**src/rtl/stream_mux_rr.sv**
```systemverilog
// stream_mux_rr: N_CH-channel, W-bit stream multiplexer with valid/ready on every
// channel. Arbitration is round-robin (mode=0) or forced select (mode=1). The
// winner goes into a single registered output stage.
// Optional feature macro: PKT_LOCK_EN adds in_last/out_last. It also holds the
// grant on one channel until that channel sends a beat with in_last set.

module stream_mux_rr #(
  parameter int N_CH = 4,
  parameter int W    = 8,
  localparam int SELW = (N_CH > 1) ? $clog2(N_CH) : 1
) (
  input  logic                clk,
  input  logic                rst_n,
  input  logic [N_CH-1:0]     in_valid,
  output logic [N_CH-1:0]     in_ready,
  input  logic [N_CH*W-1:0]   in_data,
`ifdef PKT_LOCK_EN
  input  logic [N_CH-1:0]     in_last,
  output logic                out_last,
`endif
  input  logic                mode,
  input  logic [SELW-1:0]     sel,
  output logic                out_valid,
  input  logic                out_ready,
  output logic [W-1:0]        out_data,
  output logic [SELW-1:0]     out_chan
);

  logic [SELW-1:0] rr_ptr;
  logic [SELW-1:0] grant;
  logic            grant_vld;
  logic            ld;
  logic            accept;
  logic            sel_ok;
  logic            lock;
  logic [SELW-1:0] lk_ch;

  // Channel index base+k, wrapped modulo N_CH.
  function automatic logic [SELW-1:0] wrap_idx(input logic [SELW-1:0] base, input int k);
    int s;
    s = int'(base) + k;
    if (s >= N_CH) s = s - N_CH;
    return s[SELW-1:0];
  endfunction

  // A sel value outside the channel range must never produce a grant.
  assign sel_ok = (int'(sel) < N_CH);

  // The output register can take a new beat when it is empty or being drained.
  assign ld = !out_valid || out_ready;

  // Choose the winning channel from the current inputs: lock first, then mode.
  always_comb begin
    grant_vld = 1'b0;
    grant     = '0;
    if (lock) begin
      grant     = lk_ch;
      grant_vld = in_valid[lk_ch];
    end else if (!mode) begin
      for (int k = 0; k < N_CH; k++) begin
        if (!grant_vld && in_valid[wrap_idx(rr_ptr, k)]) begin
          grant_vld = 1'b1;
          grant     = wrap_idx(rr_ptr, k);
        end
      end
    end else if (sel_ok && in_valid[sel]) begin
      grant_vld = 1'b1;
      grant     = sel;
    end
  end

  // Ready is gated by reset so that no channel sees a handshake while reset is held.
  assign accept = rst_n && ld && grant_vld;

  // One-hot ready for the granted channel only.
  always_comb begin
    in_ready = '0;
    if (accept) in_ready[grant] = 1'b1;
  end

  // Output register: load on accept, clear valid on a drain with nothing new.
  always_ff @(posedge clk or negedge rst_n) begin
    if (!rst_n) begin
      out_valid <= 1'b0;
      out_data  <= '0;
      out_chan  <= '0;
    end else if (accept) begin
      out_valid <= 1'b1;
      out_data  <= in_data[int'(grant)*W +: W];
      out_chan  <= grant;
    end else if (out_ready) begin
      out_valid <= 1'b0;
    end
  end

  // Round-robin pointer moves one past the winner on every mode-0 accept.
  always_ff @(posedge clk or negedge rst_n) begin
    if (!rst_n) begin
      rr_ptr <= '0;
    end else if (accept && !mode) begin
      rr_ptr <= (grant == SELW'(N_CH - 1)) ? '0 : grant + 1'b1;
    end
  end

`ifdef PKT_LOCK_EN
  // Packet lock: a non-last beat pins the grant to its channel; a last beat releases it.
  always_ff @(posedge clk or negedge rst_n) begin
    if (!rst_n) begin
      lock     <= 1'b0;
      lk_ch    <= '0;
      out_last <= 1'b0;
    end else if (accept) begin
      lock     <= !in_last[grant];
      lk_ch    <= grant;
      out_last <= in_last[grant];
    end
  end
`else
  assign lock  = 1'b0;
  assign lk_ch = '0;
`endif

endmodule
```
**config.mk**
```make
export PLATFORM = ihp-sg13g2
export DESIGN_NAME = stream_mux_rr
export DESIGN_NICKNAME = d
export VERILOG_FILES = /design/src/rtl/stream_mux_rr.sv
export SDC_FILE = /design/constraint.sdc
export NUM_CORES = 1
export LEC_CHECK = 0
export BUFFER_PORTS_ARGS = -buffer_cell sg13g2_buf_4
export CAP_MARGIN = 20
export CORE_AREA = 18 18 81 84
export DETAILED_ROUTE_END_ITERATION = 8
export DIE_AREA = 0 0 99 102
export GPL_TIMING_DRIVEN = 0
export PLACE_DENSITY = 0.75
export SLEW_MARGIN = 20
export SYNTH_ARGS = -nofsm -noshare
export SYNTH_HDL_FRONTEND = slang
export SYNTH_SLANG_ARGS = --single-unit
```
**constraint.sdc**
```tcl
create_clock -name clk -period 1.2 [get_ports clk]
set_clock_uncertainty 0.05 [all_clocks]
set_input_delay 0.06 -clock clk [delete_from_list [all_inputs] [get_ports clk]]
set_output_delay 0.06 -clock clk [all_outputs]
set_load 0.02 [all_outputs]
```
==> results.json, run 1 <==
{
  "path_delay_family": "multiplexers",
  "clkPwrFrac_pct": 7.6,
  "ys_types": 25,
  "synth_common_cells": "dfrbpq_1, mux2_1, mux4_1, and2_1",
  "r2r_end": "out_data[1]",
  "violations_in_the_final_reports": "negative setup slack",
  "power_switching_uw": 456,
  "power_frac_comb_pct": 46.2,
  "synth_comb_area_leader": "multiplexers",
  "slew_violations": 0,
  "hold_path_class": "primary input to register",
  "synth-seq-area-share_pct": 38.8,
  "ff2ff_setup_slack_ns": -0.06,
  "layout.cell_area.non_filler_mm2": 0.00270,
  "finalSetupViolCount": 12,
  "finalCritPeriodShare_pct": 105,
  "cts_root_buffer_type": "buf_2",
  "worst_skew_pair.late_latency_ns": 0.17,
  "achievable_freq_mhz": 796,
  "arrival_time_reported_for_the_critical_path_endpoint_ns": 1.26,
  "drtPass1Iterations": 4,
  "cp-end-kind": "register",
  "post_drt_via_cell_ratio": 5.32,
  "wire_per_inst_um": 26.8,
  "areaGrowthSynthToFinish_pct": 64.4,
  "first_global_vias": 946,
  "hold-path-endpoint": "out_valid",
  "tritoncts": "done",
  "initial_core_util_pct": 40.9,
  "power_density_of_the_placed_cells_mw_per_mm2": 678,
  "die_width_um": 99,
  "drv_fanout": 0,
  "placed_area_mm2": 0.00248,
  "timing.critical_path.slowest_cell_delay_ns": 0.22,
  "worstSetupPathType": "register to register",
  "metal4WireLength_um": 27,
  "cap_viol_max_count": 0,
  "net_switching_share_of_the_total_power_pct": 25.0,
  "rsz_0062_raised_after_global_routing": "true",
  "clk_pin_slew_ns": 0.08,
  "initial_antenna_violation_count": 0,
  "cts_made_buffers": 3,
  "hold_buffers": 0,
  "portBuffers": 56,
  "grt_overflow_total": 0,
  "sequential_cell_area_um2": 640,
  "timing.final.hold_violations": 0,
  "ant_nets": 0,
  "dieArea_mm2": 0.0101,
  "synth-main-ff-cell": "dfrbpq_1",
  "io_pins": 57,
  "pwr-share-seq_pct": 46.2,
  "worst_path_max_delay_cell": "dfrbpq_2",
  "worst_hold_path.num_cells": 3,
  "finalCriticalPeriod_ns": 1.26,
  "track_usage_pct": 5.60,
  "critPathLaunchType": "register",
  "clock_sinks": 13,
  "yosysWarnings": 1,
  "grt_pass1_wl_mm": 6.31,
  "detailed_place_hpwl_mm": 3.40,
  "netlist.top_cell.by_area": "dfrbpq_1",
  "run_status": "complete, but fails checks",
  "taps": 0,
  "routed_length_on_metal3_mm": 1.91,
  "cts_buffer_depth": 2,
  "max_slew_margin_pct": 92.7,
  "ys_top_cells_by_area": "dfrbpq_1, mux4_1, mux2_1",
  "antennaDiodeCount": 0,
  "synthMuxAreaShare_pct": 33.2,
  "route.vias.total": 808,
  "worstHoldStart": "out_ready",
  "layout_setup_ws_ns": -0.0556,
  "power.internal_mw": 1.37,
  "metal2_wire_length_mm": 2.13,
  "p_leak_nw": 111,
  "fillCellCount": 185,
  "fin_total_pwr_mw": 1.83,
  "layout.nets": 195,
  "timing.critical_path.cells": "nor2_1, a221oi_1, o21ai_1, nand2_2, buf_8, buf_16, buf_1, mux4_1, mux2_1",
  "final.setup.tns_ns": -0.414,
  "yosysTopAreaCellShare_pct": 38.8,
  "coreArea_mm2": 0.00401,
  "synthMostInstantiatedCell": "dfrbpq_1",
  "synth_compound_area_share_pct": 6.75,
  "routability_congestion_estimate": 0.504,
  "rows": 17,
  "worst_r2r_startpoint": "rr_ptr[1]",
  "postSynthRegisterBits": 13,
  "syn_area_mm2": 0.00164,
  "grt_max_degree": 9,
  "cts.htree.levels": 1,
  "net_count_after_synthesis": 119,
  "worst-endpoint-required_ns": 1.21,
  "critical_path_peak_fanout": 4,
  "drc": 0,
  "max-vdd-ir-drop_v": 0.0109,
  "cp_num_buf_inv": 3,
  "yosys.area_share.simple_pct": 14.7,
  "die_h_um": 102,
  "drive_gt1_share_pct": 52.6,
  "multiInputGateArea_um2": 916,
  "finalWirelength_mm": 4.07,
  "post_synth_inst_count": 77,
  "worst_r2r_path_depth": 9,
  "postSynthAreaPerCell_um2": 21.3,
  "initialDrtViolationCount": 32,
  "worst_margin_pin_slew_ns": 0.184,
  "parity_gate_share_of_the_synthesized_area_counting_xor_and_xnor_cells_pct": 0.885
}
flip-flops by register name, summed over array words and instances (netlist names):
| register | cells |
|---|---|
| out_data | 8 |
| out_chan | 2 |
| rr_ptr | 2 |
| out_valid | 1 |
cell type report:
type / count / area share [%]
Buffer: 4 / 3.50
Clock buffer: 3 / 1.01
Clock inverter: 1 / 0.202
Inverter: 3 / 0.606
Multi-Input combinational cell: 57 / 34.0
Sequential cell: 13 / 23.8
Timing Repair Buffer: 71 / 36.9
kinds of logic (layout without fill, tap and decap cells):
kind of cell,after synthesis,in the layout
AND/OR/NAND/NOR,26,26
flip-flops,13,13
multiplexers,20,20
AO/OA/AOI/OAI,10,10
buffers and inverters,7,82
XOR/XNOR,1,1
worst register-to-register path, delay by kind of cell (launching register included):
family | cells | stage delay (ns)
AO/OA/AOI/OAI | 2 | 0.22
flip-flops | 1 | 0.22
AND/OR/NAND/NOR | 2 | 0.11
multiplexers | 2 | 0.33
buffers and inverters | 3 | 0.22
power by group through the flow:
stage	Combinational (mW)	Sequential, mW	Clock [mW]
floorplan	0.360	0.920	0
global route	0.905	0.854	0.157
global placement	0.726	0.857	0
finish	0.844	0.844	0.139
CTS	0.848	0.844	0.140
detailed placement	0.742	0.862	0
cells in the final DEF (no fill, tap or decap), drive strengths merged, types with 3 or more instances in the layout:
cell type,netlist,final
buf,4,78
dfrbpq,13,13
mux2,11,11
mux4,9,9
and2,6,6
nand2,5,5
nand3,4,4
nor2,4,4
inv,3,4
a21oi,4,4
o21ai,3,3
nor2b,3,3
worst max-delay path by stage:
stage,startpoint,end,depth (start not counted)
final,rr_ptr[1],out_data[1],9
after global routing,rr_ptr[1],in_ready[1],9
after CTS,rr_ptr[1],in_ready[1],9
after detailed placement,rr_ptr[1],out_data[1],8
after global placement,rr_ptr[1],out_data[2],7
after floorplan,rr_ptr[1],out_data[1],7
repair_timing:
action	4_1_cts	5_1_grt
setup buffers	11	2
endpoints found under the setup margin	13	15
resized for setup	14	3
pin swaps	6	7
cloned	0	0
metrics by stage:
| stage | utilization, % | worst slack (ns) | std cells | hold WS [ns] |
|---|---|---|---|---|
| floorplan | - | 0.0737 | 77 | 0.107 |
| global placement | 61.2 | -0.0247 | 133 | 0.246 |
| detailed placement | 61.9 | -0.275 | 137 | 0.248 |
| CTS | 66.7 | -0.0744 | 151 | 0.0736 |
| global route | 67.2 | -0.135 | 152 | 0.0735 |
| finish | 67.2 | -0.0556 | 152 | 0.0747 |
per-layer routing:
layer   part of all wire (%)  vias to the layer above  GRT usage [%]
Metal1                     -                      454              -
Metal2                    52                      347           13.8
Metal3                    47                        7           9.07
Metal4                  0.66                        0              0
Metal5                     0                        -              0
Note: power is estimated with default switching activity, not from simulation.
==> run 2, diff against run 1 <==
- REMOVE_ABC_BUFFERS: unset -> 1
==> results.json, run 2 (synthesis results as in run 1) <==
{
  "violations_in_the_final_reports": "negative setup slack",
  "startpoint": "rr_ptr[1]",
  "grt_max_degree": 9,
  "drive_gt1_share_pct": 50.7,
  "fin_hold_ws_ns": 0.0404,
  "initial_antenna_violation_count": 0,
  "cap_viol_max_count": 0,
  "most-common-layout-cells": "buf_4, buf_1, dfrbpq_1, mux2_1, mux4_1",
  "drv_fanout": 0,
  "p_leak_nw": 112,
  "coreArea_mm2": 0.00401,
  "taps": 0,
  "worst-path-stages": 8,
  "initialDrtViolationCount": 46,
  "first_global_vias": 904,
  "finalCriticalPeriod_ns": 1.23,
  "dieArea_mm2": 0.0101,
  "worst_margin_pin_slew_ns": 0.225,
  "pre_cts_ws_ns": -0.345,
  "critPathLaunchType": "register",
  "max_slew_margin_pct": 91.0,
  "power_density_of_the_placed_cells_mw_per_mm2": 686,
  "hold_buffers": 0,
  "fin_total_pwr_mw": 1.81,
  "largest_reg_flops": 8,
  "antennaDiodeCount": 0,
  "worst_r2r_path_depth": 8,
  "cts_root_buffer_type": "buf_2",
  "layout.cell_area.non_filler_mm2": 0.00263,
  "post_drt_via_cell_ratio": 5.44,
  "drtPass1Iterations": 4,
  "worst-endpoint-required_ns": 1.21,
  "die_width_um": 99,
  "placed_area_mm2": 0.00241,
  "clock_sinks": 13,
  "max-vdd-ir-drop_v": 0.0108,
  "cts_made_buffers": 3,
  "cts.htree.levels": 1,
  "final.setup.tns_ns": -0.140,
  "portBuffers": 56,
  "track_usage_pct": 6.06,
  "finalWirelength_mm": 4.39,
  "mostFrequentLayoutCell": "buf_4",
  "route.vias.total": 816,
  "clk_pin_slew_ns": 0.08,
  "drc": 0,
  "timing.final.hold_violations": 0,
  "worstSetupPathType": "register to register",
  "rows": 17,
  "routability_congestion_estimate": 0.533,
  "cp_num_buf_inv": 2,
  "finalCritPeriodShare_pct": 102,
  "die_h_um": 102,
  "worst_r2r_startpoint": "rr_ptr[1]",
  "areaGrowthSynthToFinish_pct": 60.6,
  "fillCellCount": 197,
  "grt_pass1_wl_mm": 6.76,
  "io_pins": 57,
  "run_status": "complete, but fails checks",
  "most_flop_heavy_register": "out_data",
  "achievable_freq_mhz": 815,
  "wire_per_inst_um": 29.3,
  "cp-end-kind": "register",
  "biggestRegsByFlops": "out_data (8), out_chan (2), rr_ptr (2)",
  "critical_path_peak_fanout": 7,
  "finalSetupViolCount": 9,
  "path_delay_family": "multiplexers",
  "r2r_end": "out_data[1]",
  "arrival_time_reported_for_the_critical_path_endpoint_ns": 1.24,
  "timing.critical_path.cells": "nor2_1, a221oi_1, o21ai_1, nand2_2, buf_1, buf_8, mux4_1, mux2_1",
  "initial_core_util_pct": 40.9,
  "worst_skew_pair.late_latency_ns": 0.17,
  "ant_nets": 0,
  "worst_path_max_delay_cell": "dfrbpq_2",
  "cts_buffer_depth": 2,
  "layout.nets": 193,
  "rsz_0062_raised_after_global_routing": "true",
  "tritoncts": "done",
  "layout_setup_ws_ns": -0.0265,
  "timing.critical_path.slowest_cell_delay_ns": 0.24,
  "grt_overflow_total": 0,
  "slew_violations": 0,
  "ff2ff_setup_slack_ns": -0.03,
  "cp-endpoint": "out_data[1]",
  "detailed_place_hpwl_mm": 3.66,
  "hold_path_class": "primary input to async pin"
}
==> run 2: cell count changes in the layout (fill, tap and decap cells not counted), sizes merged <==
cell / delta
buf: -2
==> run 2: power breakdown <==
group | total, mW | switching (mW) | internal (mW)
Sequential | 0.859 | 0.0713 | 0.787
Clock | 0.147 | 0.0934 | 0.0530
Combinational | 0.803 | 0.303 | 0.501
Total | 1.81 | 0.468 | 1.34
==> run 2: final cells by class <==
| class | count | area, um^2 | share of cell area, % |
|---|---|---|---|
| inverter | 3 | 16.3 | 0.620 |
| multi-input combinational | 57 | 916 | 34.8 |
| timing repair buffer | 73 | 1030 | 39.0 |
| clock buffer | 3 | 27.2 | 1.03 |
| sequential | 13 | 640 | 24.3 |
| clock inverter | 1 | 5.44 | 0.207 |
==> run 2: worst min-delay path by stage <==
stage / startpoint / endpoint / slack (ns) / depth (start not counted)
floorplan: rst_n / out_chan[0] / 0.11 / 0
global placement: out_chan[0] / out_chan[0] / 0.25 / 2
detailed placement: out_chan[0] / out_chan[0] / 0.26 / 2
CTS: rst_n / out_data[6] / 0.04 / 1
global route: rst_n / out_data[6] / 0.02 / 1
finish: rst_n / out_data[6] / 0.04 / 1
==> run 2: stage by stage <==
step           std cells  utilization (%)
5_1_grt              150             65.7
3_5_place_dp         134             60.2
2_1_floorplan         73                -
4_1_cts              147             64.6
3_3_place_gp         129             59.3
6_report             150             65.7
==> run 2: layer usage <==
| layer | track usage, % | vias up | wire, um |
|---|---|---|---|
| Metal1 | - | 451 | - |
| Metal2 | 15.3 | 361 | 2330 |
| Metal3 | 9.48 | 4 | 2050 |
| Metal4 | 0 | 0 | 16 |
| Metal5 | 0 | - | 0 |
==> run 2: what timing repair did <==
| action | in CTS | in global routing |
|---|---|---|
| setup buffers | 11 | 3 |
| setup endpoints to repair | 14 | 14 |
| pin swaps | 6 | 5 |
| gates resized for setup | 14 | 1 |
